### src/rtl/mux_scan_n.sv
// Registered N:1 channel multiplexer with manual select or masked round-robin scan.
// The selected word is held in an output register and released with a valid/ready handshake.
module mux_scan_n #(
    parameter int WIDTH    = 1,
    parameter int CHANNELS = 16,
    parameter int SEL_W    = 4
) (
    input  logic                      clk,
    input  logic                      rst,
    input  logic                      en,
    input  logic                      mode,
    input  logic [SEL_W-1:0]          sel_in,
    input  logic [CHANNELS-1:0]       mask,
    input  logic [CHANNELS*WIDTH-1:0] din,
    input  logic                      out_ready,
    output logic [WIDTH-1:0]          dout,
    output logic [SEL_W-1:0]          dout_ch,
    output logic                      out_valid,
    output logic                      sel_err
);

    localparam logic [SEL_W:0]   CH_LIM  = (SEL_W+1)'(CHANNELS);
    localparam logic [SEL_W-1:0] PTR_RST = SEL_W'(CHANNELS - 1);

    logic [WIDTH-1:0] dout_q,      dout_d;
    logic [SEL_W-1:0] dout_ch_q,   dout_ch_d;
    logic             out_valid_q, out_valid_d;
    logic             sel_err_q,   sel_err_d;
    logic [SEL_W-1:0] ptr_q,       ptr_d;

    logic             scan_found;
    logic [SEL_W-1:0] scan_idx;
    logic [SEL_W:0]   cand;
    logic             manual_ok;
    logic             stage_free;
    logic             target_ok;
    logic [SEL_W-1:0] target;
    logic             capture;

    // Search upward from ptr+1 with wrap; ptr itself is the last candidate.
    always_comb begin
        scan_found = 1'b0;
        scan_idx   = '0;
        cand       = '0;
        for (int i = 1; i <= CHANNELS; i++) begin
            cand = {1'b0, ptr_q} + (SEL_W+1)'(i);
            if (cand >= CH_LIM) begin
                cand = cand - CH_LIM;
            end
            if (!scan_found && mask[cand[SEL_W-1:0]]) begin
                scan_found = 1'b1;
                scan_idx   = cand[SEL_W-1:0];
            end
        end
    end

    // NOTE: every signal gets a default at the top of the block so no path leaves it unassigned (no latch).
    always_comb begin
        manual_ok   = ({1'b0, sel_in} < CH_LIM);
        stage_free  = !out_valid_q || out_ready;
        target      = mode ? scan_idx : sel_in;
        target_ok   = mode ? scan_found : manual_ok;
        capture     = en && stage_free && target_ok;

        dout_d      = dout_q;
        dout_ch_d   = dout_ch_q;
        out_valid_d = out_valid_q;
        ptr_d       = ptr_q;
        sel_err_d   = en && stage_free && !mode && !manual_ok;

        if (capture) begin
            dout_d      = din[target*WIDTH +: WIDTH];
            dout_ch_d   = target;
            out_valid_d = 1'b1;
            ptr_d       = target;
        end else if (out_ready) begin
            out_valid_d = 1'b0;
        end
    end

    // NOTE: sequential state uses non-blocking assignments so all flops update together at the edge.
    always_ff @(posedge clk or posedge rst) begin
        if (rst) begin
            dout_q      <= '0;
            dout_ch_q   <= '0;
            out_valid_q <= 1'b0;
            sel_err_q   <= 1'b0;
            ptr_q       <= PTR_RST;
        end else begin
            dout_q      <= dout_d;
            dout_ch_q   <= dout_ch_d;
            out_valid_q <= out_valid_d;
            sel_err_q   <= sel_err_d;
            ptr_q       <= ptr_d;
        end
    end

    assign dout      = dout_q;
    assign dout_ch   = dout_ch_q;
    assign out_valid = out_valid_q;
    assign sel_err   = sel_err_q;

endmodule
### config.mk
export PLATFORM = asap7
export DESIGN_NAME = mux_scan_n
export DESIGN_NICKNAME = d
export VERILOG_FILES = /design/src/rtl/mux_scan_n.sv
export SDC_FILE = /design/constraint.sdc
export NUM_CORES = 1
export LEC_CHECK = 0
export ABC_AREA = 1
export BUFFER_PORTS_ARGS = -buffer_cell BUFx2_ASAP7_75t_R
export CAP_MARGIN = 20
export CORE_MARGIN = 3
export CORE_UTILIZATION = 60
export CORNER = WC
export CTS_BUF_LIST = BUFx4_ASAP7_75t_R
export CTS_CLUSTER_DIAMETER = 15
export CTS_CLUSTER_SIZE = 12
export DETAILED_ROUTE_END_ITERATION = 16
export PLACE_DENSITY = 0.79
export SLEW_MARGIN = 15
export SYNTH_ARGS = -nofsm -noshare
export SYNTH_HDL_FRONTEND = slang
export SYNTH_SLANG_ARGS = --single-unit
### constraint.sdc
# times in ps, capacitances in fF
create_clock -name clk -period 990 [get_ports clk]
set_clock_uncertainty 5 [all_clocks]
set_input_delay 198 -clock clk [delete_from_list [all_inputs] [get_ports clk]]
set_output_delay 198 -clock clk [all_outputs]
set_load 0.5 [all_outputs]
# [Yosys cells after proc, flatten, opt, wreduce, memory -nomap -nowiden]
# Index checks and enable logic that the tools add are counted.
[word_totals] register_bits=10 wordCells=188 out_inout_bits=7 in_bits=41
[op_classes] n_shift=1 muxes=84 n_addsub=32 reduce_logical=35 magnitude_cmp=32
[op_table] operator="$mux 4" n=33
[op_table] operator="$ge 5x5->1 const B" n=16
[op_table] operator="$lt 4x5->1 const B" n=16
[op_table] operator="$bmux 1 s4" n=16
[op_table] operator="$sub 4x1->4 const B" n=16
[op_table] operator="$add 4x4->5 const B" n=8
[op_table] operator="$mux 1" n=35
[op_table] operator="$add 4x3->5 const B" n=4
[op_table] operator="$logic_and 1x1->1" n=17
[op_table] operator="$logic_not 1->1" n=16
[op_table] operator="$shiftx 16x5->1" n=1
[op_table] operator="$add 4x2->5 const B" n=2
[op_table] operator="$add 4x1->5 const B" n=1
[op_table] operator="$add 4x5->5 const B" n=1
[op_table] operator="$reduce_bool 2->1" n=1
[op_table] operator="$logic_or 1x1->1" n=1

# [Depth between registers and ports, before layout]
# Gate-level depths: netlist of the first run.
[depth] ltp_word=54 ltp_mapped=28 mapped_depth_nobuf=27

# [Worst setup path before layout of the first run]
# No wires, ideal clock.
[synth_path] path_type="input -> register" start="input port mask[5]" end="register dout_q (netlist: dout)" setup_slack_ps=103.7 path_stages=25 arrival_time_ps=845.0 setup_time_ps=36.3 path_buffers=0 required_ps=948.7 path_cell_list="INVx1 NOR2x1 OA21x2 NOR2x1 INVx1 NAND2x1 AO21x1 NAND2x1 INVx1 NAND2x1 NOR3x1 NAND3x1 NOR3x1 NAND3x1 NOR2x1 NAND2x1 NAND3x1 NOR2x1 AOI21x1 INVx2 AND2x2 NOR2x1 OAI21x1 AOI21x1 AOI21x1"
[synth_between] elab_chain_cells=50 elab_cells_between_ends=98 classes_between="1 x shift; 66 x mux; 31 x reduce/logical"
[synth_rtl] item="start, declared" line_no="13" source="input logic [CHANNELS-1:0] mask,"
[synth_rtl] item="$bmux 1 s4" line_no="50" source="if (!scan_found && mask[cand[SEL_W-1:0]]) begin"
[synth_rtl] item="$mux 1 (not written as such)" line_no="50"
[synth_rtl] item="$mux 1" line_no="50"
[synth_rtl] item="$logic_not 1->1" line_no="50"
[synth_rtl] item="$logic_and 1x1->1" line_no="50"
[synth_rtl] item="$mux 1" line_no="50"
[synth_rtl] item="$logic_not 1->1" line_no="50"
[synth_rtl] item="$logic_and 1x1->1" line_no="50"
[synth_rtl] item="[34 not listed]"
[synth_rtl] item="$logic_not 1->1" line_no="50"
[synth_rtl] item="$logic_and 1x1->1" line_no="50"
[synth_rtl] item="$mux 1" line_no="50"
[synth_rtl] item="$logic_not 1->1" line_no="50"
[synth_rtl] item="$logic_and 1x1->1" line_no="50"
[synth_rtl] item="$mux 4 / $mux 1 (equally long branches)" line_no="50"
[synth_rtl] item="$mux 4 / $mux 1 (equally long branches)" line_no="61, 62"
[synth_rtl] item="$shiftx 16x5->1 / $logic_and 1x1->1 (equally long branches)" line_no="72, 63"
[synth_rtl] item="end signal, assigned" line_no="90" source="dout_q <= dout_d;"
[synth_rtl] item="end, declared" line_no="25" source="logic [WIDTH-1:0] dout_q, dout_d;"
# Several ways; a longest one is shown, not always the timed one. The select of a mux whose other input is x is not followed.
# A chain may end at the register's enable or synchronous reset.

# [Worst setup path in the final report of the first run]
[layout_path] start="register ptr_q[0]" end="register dout_q (netlist: dout)"
[layout_between] elab_chain_cells=53 elab_cells_between_ends=162 classes_between="32 x add/sub; 16 x order compare; 1 x shift; 82 x mux; 31 x reduce/logical"
[layout_rtl] item="start, declared" line_no="29" source="logic [SEL_W-1:0] ptr_q, ptr_d;"
[layout_rtl] item="start signal, assigned" line_no="94" source="ptr_q <= ptr_d;"
[layout_rtl] item="$add 4x1->5" line_no="46" source="cand = {1'b0, ptr_q} + (SEL_W+1)'(i);"
[layout_rtl] item="$sub 4x1->4 / $ge 5x5->1 (equally long branches)" line_no="48, 47"
[layout_rtl] item="$mux 4" line_no="47" source="if (cand >= CH_LIM) begin"
[layout_rtl] item="$bmux 1 s4" line_no="50"
[layout_rtl] item="$mux 1 (not written as such)" line_no="50"
[layout_rtl] item="$mux 1" line_no="50"
[layout_rtl] item="$logic_not 1->1" line_no="50"
[layout_rtl] item="$logic_and 1x1->1" line_no="50"
[layout_rtl] item="[37 not listed]"
[layout_rtl] item="$logic_not 1->1" line_no="50"
[layout_rtl] item="$logic_and 1x1->1" line_no="50"
[layout_rtl] item="$mux 1" line_no="50"
[layout_rtl] item="$logic_not 1->1" line_no="50"
[layout_rtl] item="$logic_and 1x1->1" line_no="50"
[layout_rtl] item="$mux 4 / $mux 1 (equally long branches)" line_no="50"
[layout_rtl] item="$mux 4 / $mux 1 (equally long branches)" line_no="61, 62"
[layout_rtl] item="$shiftx 16x5->1 / $logic_and 1x1->1 (equally long branches)" line_no="72, 63"
# Several ways; a longest one is shown, not always the timed one. The select of a mux whose other input is x is not followed.

==> results of run 1 <==
[final cells by class]
cell class / count / area, um^2
fill: 462 / 21.7
sequential: 10 / 3.79
timing repair buffer: 81 / 6.39
clock buffer: 3 / 0.306
tie: 11 / 0.481
tap: 64 / 1.87
clock inverter: 1 / 0.0583
multi-input combinational: 380 / 40.5
inverter: 73 / 3.28
[cells in the final DEF (no fill, tap or decap), types with 4 or more instances in the layout]
| cell type | count |
|---|---|
| AND2x2 | 32 |
| AND3x1 | 13 |
| AO21x1 | 26 |
| AOI21x1 | 51 |
| BUFx2 | 72 |
| BUFx6f | 6 |
| DFFASRHQNx1 | 10 |
| INVx1 | 69 |
| INVx2 | 4 |
| NAND2x1 | 57 |
| NAND3x1 | 7 |
| NAND3x2 | 4 |
| NOR2x1 | 78 |
| NOR3x1 | 5 |
| OA21x2 | 14 |
| OAI21x1 | 54 |
| OR2x2 | 4 |
| OR3x1 | 6 |
| TIEHIx1 | 10 |
| XOR2x2 | 8 |
[per-stage QoR]
step / utilization, % / worst slack, ps / cells / TNS, ps
3_3_place_gp: 70.1 / -0.903 / 606 / -0.903
2_1_floorplan: - / 104 / 492 / 0
5_1_grt: 72.4 / 0.283 / 623 / 0
3_5_place_dp: 70.1 / -9.05 / 606 / -9.05
4_1_cts: 71.0 / 4.68 / 614 / 0
6_report: 72.4 / 45.4 / 623 / 0
[layer usage]
layer | up-vias | wire [um]
M3 | 260 | 593
M6 | 0 | 0
M1 | 1702 | -
M5 | 0 | 63
M2 | 2241 | 390
M4 | 40 | 146
M7 | - | 0
[how the worst max path moves through the flow]
| stage | from | depth (start not counted) | slack [ps] | to |
|---|---|---|---|---|
| after floorplan | mask[5] | 25 | 104 | dout |
| after detailed placement | ptr_q[1] | 22 | -9 | dout |
| after global placement | mask[10] | 25 | -0.9 | dout |
| final | ptr_q[0] | 23 | 45 | dout |
| after CTS | ptr_q[1] | 24 | 5 | dout |
| after global routing | ptr_q[0] | 27 | 0.3 | dout |
[sequential cells by signal, summed over array words and instances, names as in the netlist]
name,cells
dout,1
dout_ch,4
ptr_q,4
out_valid,1
[worst max-delay path, cell delays in order, from the launching register on]
cell and delay (ps):
DFFASRHQNx1 94, BUFx6f 50, XNOR2x2 99, OAI21x1 49
NAND2x1 38, AND2x2 39, OAI21x1 20, NAND2x2 34
NOR3x2 36, NAND3x2 40, NOR3x2 39, NAND3x2 40
NOR3x2 42, NAND3x2 38, NOR3x1 26, NOR2x1 22
AOI21x1 34, INVx2 35, NAND2x1 21, NAND2x1 23
NAND2x1 16, AOI21x1 20, AOI21x1 18, AOI21x1 24
[Yosys cell counts, types with 4 or more instances]
cell type	number	area, um^2
DFFASRHQNx1	10	3.79
AOI21x1	51	5.95
NOR3x1	5	0.802
AND2x2	32	2.80
INVx1	70	3.06
OAI21x1	54	6.30
XOR2x2	8	1.28
NAND3x1	7	1.12
AO21x1	26	2.27
OA21x2	14	1.43
NAND3x2	4	1.17
NOR2x1	79	6.91
AND3x1	13	1.14
NAND2x1	57	4.99
BUFx2	5	0.365
BUFx3	4	0.350
OR2x2	4	0.350
OR3x1	6	0.525
BUFx6f	4	0.583
[repair_timing]
item | in CTS | in global routing
pin swaps | 1 | 2
setup endpoints to repair | 1 | 1
setup buffers | 4 | 9
gates resized for setup | 0 | 6
[logic make-up after synthesis]
logic type | count (synthesis) | synth area share [%]
buf+inv | 91 | 10.6
xor+xnor | 11 | 3.55
other cells | 2 | 0.176
simple gates | 213 | 42.4
compound gates | 156 | 35.6
flops | 10 | 7.64
==> flow_summary.toml, run 1 <==
[die]
ios = 48
die_area_um2 = 228
initial_utilization_pct = 63.3
die_w_um = 15.1
die_h_um = 15.1
rows = 32
core_area_um2 = 78.4

[min_path]
hp-class = "flip-flop to flip-flop"
hp-start = "dout_ch[3]"
min_path_cells = 1
worstHoldEndpoint = "dout_ch[3]"

[global_route]
grt_start_max_net_pins = 20
busiest_layer = "M3"
use_m3_pct = 13.0
grtUsageTotal_pct = 6.19
grt_first_pass_wirelength_um = 1900
grt_use_m2_pct = 13.0
grt-ovfl-total = 0
grt_pass1_vias = 4020
grt_use_m4_pct = 1.80

[place]
io_buffers = 46
place.gp.congestion = 0.616
dpl.hpwl_um = 1060
post_dp_cell_area_um2 = 54.9

[clock_network]
ctsRootBufferMaster = "BUFx4"
path_clk_slew_ps = 22
ctsHoldBuffers = 0
clock_tree.buffer_depth = 2
cts.sinks = 10
cts_tree = "done"
clk_latency_ps = 68
numCtsBuffers = 3
h-tree-depth = 1

[drt]
wl_per_cell_um = 1.91
drt_iter0_drc = 59
antenna_left = 0
firstDrtPassIters = 3
vias = 4243
wl_um = 1190
drcViolationCount = 0
vias_per_cell = 6.81

[setup_path]
crit_path_end_kind = "flip-flop"
r2r_end = "dout"
worst_setup_path_start_kind = "flip-flop"
cp.arrival_ps = 978
crit_type = "flip-flop to flip-flop"
r2r_setup_slack_ps = 45
r2r_cells = 23
required_ps = 1024
reg2reg_from = "ptr_q[0]"
critPathMaxFanout = 19

[yosys]
synth.distinct_cells = 38
async_flop_share_pct = 100
netlist_area_um2 = 49.6
avgSynthCellArea_um2 = 0.103
synth_ff_type = "DFFASRHQNx1"
ys_ff_latch = 10
seq_area_frac_synth_pct = 7.64
yosysWarnings = 1
syn_inst = 483

[layout]
design_area_um2 = 56.7
syn_to_final_growth_pct = 14.2
diodes = 0
drive_above_1_share_pct = 29.3
nets = 601

[sta]
hold_violations = 0
min_period_ps = 945
fmax_ghz = 1.06
period_share_pct = 95.4
rsz0062_at_grt = "false"
slew_viol_final = 0
setup_violations = 0
worstMarginPinSlew_ps = 155
hold_slack_ps = 78.3
max_slew_margin_pct = 51.5

[status]
status = "completed"

[job]
max_cap_violations = 0
Power of run 1 is left out: the tool's default activity adds up to more than one toggle a clock period on the data nets, which glitch-free logic cannot reach.
==> run 2, diff against run 1 <==
--- a/config.mk
+++ b/config.mk
@@ -9,13 +9,14 @@
 export BUFFER_PORTS_ARGS = -buffer_cell BUFx2_ASAP7_75t_R
 export CAP_MARGIN = 20
 export CORE_MARGIN = 3
-export CORE_UTILIZATION = 60
+export CORE_UTILIZATION = 61
 export CORNER = WC
 export CTS_BUF_LIST = BUFx4_ASAP7_75t_R
 export CTS_CLUSTER_DIAMETER = 15
 export CTS_CLUSTER_SIZE = 12
 export DETAILED_ROUTE_END_ITERATION = 16
-export PLACE_DENSITY = 0.79
+export PLACE_DENSITY = 0.81
+export RECOVER_POWER = 25
 export SLEW_MARGIN = 15
 export SYNTH_ARGS = -nofsm -noshare
 export SYNTH_HDL_FRONTEND = slang
==> run 2 against run 1 <==
Compared with the run above:
- clock-buffer cell count is the same
- final area shrank 1.5%
- flip-flop and latch count is the same
- register-to-register slack lost 13 ps
- wire length shrank 1.9%
- hold slack lost 1.5 ps
- global-route usage shrank 0.12 points
- sequential share of layout area grew 0.10 points
- maximum frequency shrank 1.4%
- largest cell class unchanged
==> flow_summary.toml, run 2 (synthesis gave the netlist of run 1 again) <==
[clock_network]
ctsRootBufferMaster = "BUFx4"
cts_tree = "done"
path_clk_slew_ps = 23
numCtsBuffers = 3
clk_latency_ps = 68
cts.sinks = 10
h-tree-depth = 1
clock_tree.buffer_depth = 2
ctsHoldBuffers = 0

[sta]
max_slew_margin_pct = 49.0
min_period_ps = 958
fmax_ghz = 1.04
period_share_pct = 96.8
hold_violations = 0
slew_viol_final = 0
setup_violations = 0
rsz0062_at_grt = "false"
worstMarginPinSlew_ps = 163
tns_ps = 0

[die]
die_area_um2 = 226
ios = 48
initial_utilization_pct = 64.1
core_area_um2 = 77.4
die_h_um = 15.0
rows = 32
die_w_um = 15.0

[layout]
nets = 591
seqCellArea_um2 = 3.79
drive_above_1_share_pct = 27.7
syn_to_final_growth_pct = 12.5
final.fill_count = 420
layout_commonest_cell = "NOR2x1"
most-common-layout-cells = "NOR2x1 (79), INVx1 (70), BUFx2 (61)"
multiInputGateArea_um2 = 40.5
diodes = 0

[setup_path]
cp.arrival_ps = 991
critPathMaxFanout = 17
reg2reg_from = "ptr_q[2]"
r2r_end = "dout"
cpMaxStageDelayCell = "DFFASRHQNx1"
r2r_setup_slack_ps = 32
r2r_cells = 22
crit_path_end_kind = "flip-flop"
worst_setup_path_start_kind = "flip-flop"
cpLargestDelayFamily = "simple AND/OR/NAND/NOR gates"
cp_common_cell = "AOI21x1"
crit_type = "flip-flop to flip-flop"
path_cells = "BUFx3 -> XNOR2x2 -> AOI21x1 -> BUFx3 -> AOI21x1 -> OAI21x1 -> NAND2x1 -> NOR3x1 -> NAND2x1 -> NOR3x1 -> NAND3x1 -> NOR3x1 -> NAND3x1 -> OAI21x1 -> NAND2x1 -> AND3x1 -> AND3x1 -> AO31x2 -> INVx1 -> AOI21x1 -> AOI21x1 -> AOI21x1"
path_depth = 22
required_ps = 1023
crit_start = "ptr_q[2]"
crit_path_max_incr_delay_ps = 85
critical_path_buf_inv_count = 3
endpoint = "dout"

[drt]
drt_iter0_drc = 64
vias = 4211
wl_um = 1170
antenna_left = 0
vias_per_cell = 6.87
drcViolationCount = 0
wl_per_cell_um = 1.91
firstDrtPassIters = 4

[status]
status = "completed"

[min_path]
hp-class = "flip-flop to flip-flop"

[global_route]
grt_use_m4_pct = 1.64
grtUsageTotal_pct = 6.07
grt_pass1_vias = 3937
grt-ovfl-total = 0
grt_first_pass_wirelength_um = 1840
use_m3_pct = 12.8
busiest_layer = "M3"
grt_start_max_net_pins = 20
grt_use_m2_pct = 12.6

[job]
max_cap_violations = 0

[place]
place.gp.congestion = 0.606
dpl.hpwl_um = 1040
io_buffers = 46
## run 2: changes by cell type in the layout (fill, tap and decap cells not counted), sizes merged
cell,change
BUF,-10
## run 2: area by class of cell
| type | count | share of cell area (%) |
|---|---|---|
| clock buffers | 3 | 0.548 |
| clock inverters | 1 | 0.104 |
| inverters | 73 | 5.82 |
| multi-input cells | 380 | 72.5 |
| flip-flops and latches | 10 | 6.79 |
| well taps | 64 | 3.34 |
| tie cells | 11 | 0.861 |
| repair buffers | 71 | 10.0 |
## run 2: layer usage
layer / wire length, um / vias up / part of all wire (%)
M7: 0 / - / 0
M6: 0 / 0 / 0
M5: 73 / 0 / 6.2
M4: 146 / 46 / 12
M3: 588 / 248 / 50
M2: 361 / 2235 / 31
M1: - / 1682 / -
## run 2: metrics by stage
step                utilization, %  instances  instance area (um^2)  hold WS [ps]  setup slack [ps]
floorplan                        -        492                  50.0          74.2               104
global placement              70.3        599                  54.4          76.6              14.8
detailed placement            70.3        599                  54.4          77.4             -1.65
CTS                           70.7        603                  54.8          77.4              4.76
global route                  72.1        613                  55.9          81.5             0.559
finish                        72.1        613                  55.9          76.8              32.1
## run 2: how the worst min path moves through the flow
stage	cells after the start	slack (ps)	from	end
after floorplan	1	74	dout_ch[3]	dout_ch[3]
after global placement	1	77	dout_ch[3]	dout_ch[3]
after detailed placement	1	77	dout_ch[3]	dout_ch[3]
after CTS	1	77	dout_ch[3]	dout_ch[3]
after global routing	1	81	dout_ch[3]	dout_ch[3]
final	1	77	dout_ch[3]	dout_ch[3]
## run 2: timing repair
item                       4_1_cts  5_1_grt
gates resized for setup          0        2
setup endpoints to repair        0        2
setup buffers                    0       10
Power of run 2 is left out for the same reason.
==> run 3, diff against run 2 <==
--- a/config.mk
+++ b/config.mk
@@ -8,14 +8,16 @@
 export ABC_AREA = 1
 export BUFFER_PORTS_ARGS = -buffer_cell BUFx2_ASAP7_75t_R
 export CAP_MARGIN = 20
+export CELL_PAD_IN_SITES_DETAIL_PLACEMENT = 1
+export CELL_PAD_IN_SITES_GLOBAL_PLACEMENT = 2
 export CORE_MARGIN = 3
-export CORE_UTILIZATION = 61
+export CORE_UTILIZATION = 37
 export CORNER = WC
 export CTS_BUF_LIST = BUFx4_ASAP7_75t_R
 export CTS_CLUSTER_DIAMETER = 15
 export CTS_CLUSTER_SIZE = 12
 export DETAILED_ROUTE_END_ITERATION = 16
-export PLACE_DENSITY = 0.81
+export PLACE_DENSITY = 0.8
 export RECOVER_POWER = 25
 export SLEW_MARGIN = 15
 export SYNTH_ARGS = -nofsm -noshare
==> run 3 against run 2 <==
Compared with the run above:
- maximum frequency is essentially flat
- hold slack better by 1.1 ps
- core utilization decreased by 29 points
- worst setup slack improved by 0.53 ps
- highest routed layer unchanged
==> flow_summary.toml, run 3 (synthesis gave the netlist of run 1 again) <==
[clock_network]
path_clk_slew_ps = 24
cts_tree = "done"
clk_latency_ps = 69
clock_tree.buffer_depth = 2
numCtsBuffers = 3
ctsRootBufferMaster = "BUFx4"
ctsHoldBuffers = 0
cts.sinks = 10
h-tree-depth = 1

[layout]
multiInputGateArea_um2 = 40.6
post-route-util_pct = 43.5
final.fill_count = 993
layout_commonest_cell = "NOR2x1"
seqCellArea_um2 = 3.79
fin_cells = 637
nets = 595
drive_above_1_share_pct = 29.1
diodes = 0
syn_to_final_growth_pct = 14.9
most-common-layout-cells = "NOR2x1 (78), INVx1 (67), BUFx2 (63)"

[global_route]
grt_first_pass_wirelength_um = 2080
grt_start_max_net_pins = 21
grt_use_m4_pct = 1.42
busiest_layer = "M2"
grt_use_m2_pct = 11.1
grtUsageTotal_pct = 5.21
use_m3_pct = 11.1
grt_pass1_vias = 4061
grt-ovfl-total = 0

[place]
io_buffers = 46
place.gp.congestion = 0.607
dpl.cell_count = 618
dpl.hpwl_um = 1220

[die]
core_area_um2 = 131
die_h_um = 17.6
ios = 48
rows = 42
die_w_um = 17.6
initial_utilization_pct = 37.9
die_area_um2 = 309

[drt]
vias_per_cell = 6.59
wl_um = 1360
drcViolationCount = 0
wl_per_cell_um = 2.14
firstDrtPassIters = 2
antenna_left = 0
vias = 4198
drt_iter0_drc = 37

[min_path]
worstHoldEndpoint = "dout_ch[3]"
hp-class = "flip-flop to flip-flop"
min_path_cells = 1
hp-start = "dout_ch[3]"

[sta]
period_share_pct = 96.7
fmax_ghz = 1.04
setup_violations = 0
worstMarginPinSlew_ps = 164
max_slew_margin_pct = 48.8
hold_violations = 0
slew_viol_final = 0
min_period_ps = 957

[status]
status = "completed"

[setup_path]
worst_setup_path_start_kind = "flip-flop"
r2r_setup_slack_ps = 33
r2r_end = "dout"
crit_path_end_kind = "flip-flop"
reg2reg_from = "ptr_q[0]"
crit_type = "flip-flop to flip-flop"
critPathMaxFanout = 9
r2r_cells = 22
required_ps = 1025
cp.arrival_ps = 992

[job]
max_cap_violations = 0
==> run 3: per-stage QoR <==
stage               hold slack (ps)  TNS [ps]  instance area [um^2]  setup slack (ps)
floorplan                      74.2         0                  50.0               104
global placement               77.3         0                  55.3              9.60
detailed placement             78.9         0                  55.3              2.30
CTS                            79.0         0                  55.7              3.02
global route                   81.8   -0.0936                  57.1           -0.0936
finish                         77.8         0                  57.1              32.6
==> run 3: worst max-delay path, cell delays in order (launching register included) <==
cell and delay (ps):
DFFASRHQNx1 101, BUFx2 41, XOR2x2 86, BUFx6f 51, OAI21x1 24, AOI21x1 24, OAI21x1 27, NAND2x1 42
NOR3x1 48, NAND2x1 36, NOR3x1 27, NAND3x1 32, NOR3x1 41, NAND3x1 51, OAI21x1 37, NAND2x1 25
AND3x1 39, AND3x1 40, AO31x2 50, INVx1 30, AOI21x1 23, AOI21x1 18, AOI21x1 22
==> run 3: layout make-up <==
cell class,instances,area share (%)
multi-input cells,380,71.2
repair buffers,75,10.6
flip-flops and latches,10,6.64
inverters,73,5.80
well taps,84,4.29
tie cells,11,0.843
clock buffers,3,0.537
clock inverters,1,0.102
==> run 3: layer usage <==
metal  wire length (um)  part of all wire, %
M2                  524                   39
M3                  675                   50
M4                   94                  6.9
M5                   65                  4.8
M6                    0                    0
M7                    0                    0
==> run 3: how the worst max path moves through the flow <==
stage / startpoint / endpoint / slack, ps / cells after the start
2_1_floorplan: mask[5] / dout / 104 / 25
3_5_place_dp: ptr_q[1] / dout / 2 / 25
5_1_grt: ptr_q[0] / dout / -0.09 / 22
3_3_place_gp: mask[5] / dout / 10 / 24
6_report: ptr_q[0] / dout / 33 / 22
4_1_cts: ptr_q[1] / dout / 3 / 25
==> run 3: what timing repair did <==
item	in CTS	in global routing
setup buffers	0	15
endpoints found under the hold margin	0	0
endpoints found under the setup margin	0	2
resized for setup	0	7
Power of run 3 is left out for the same reason.
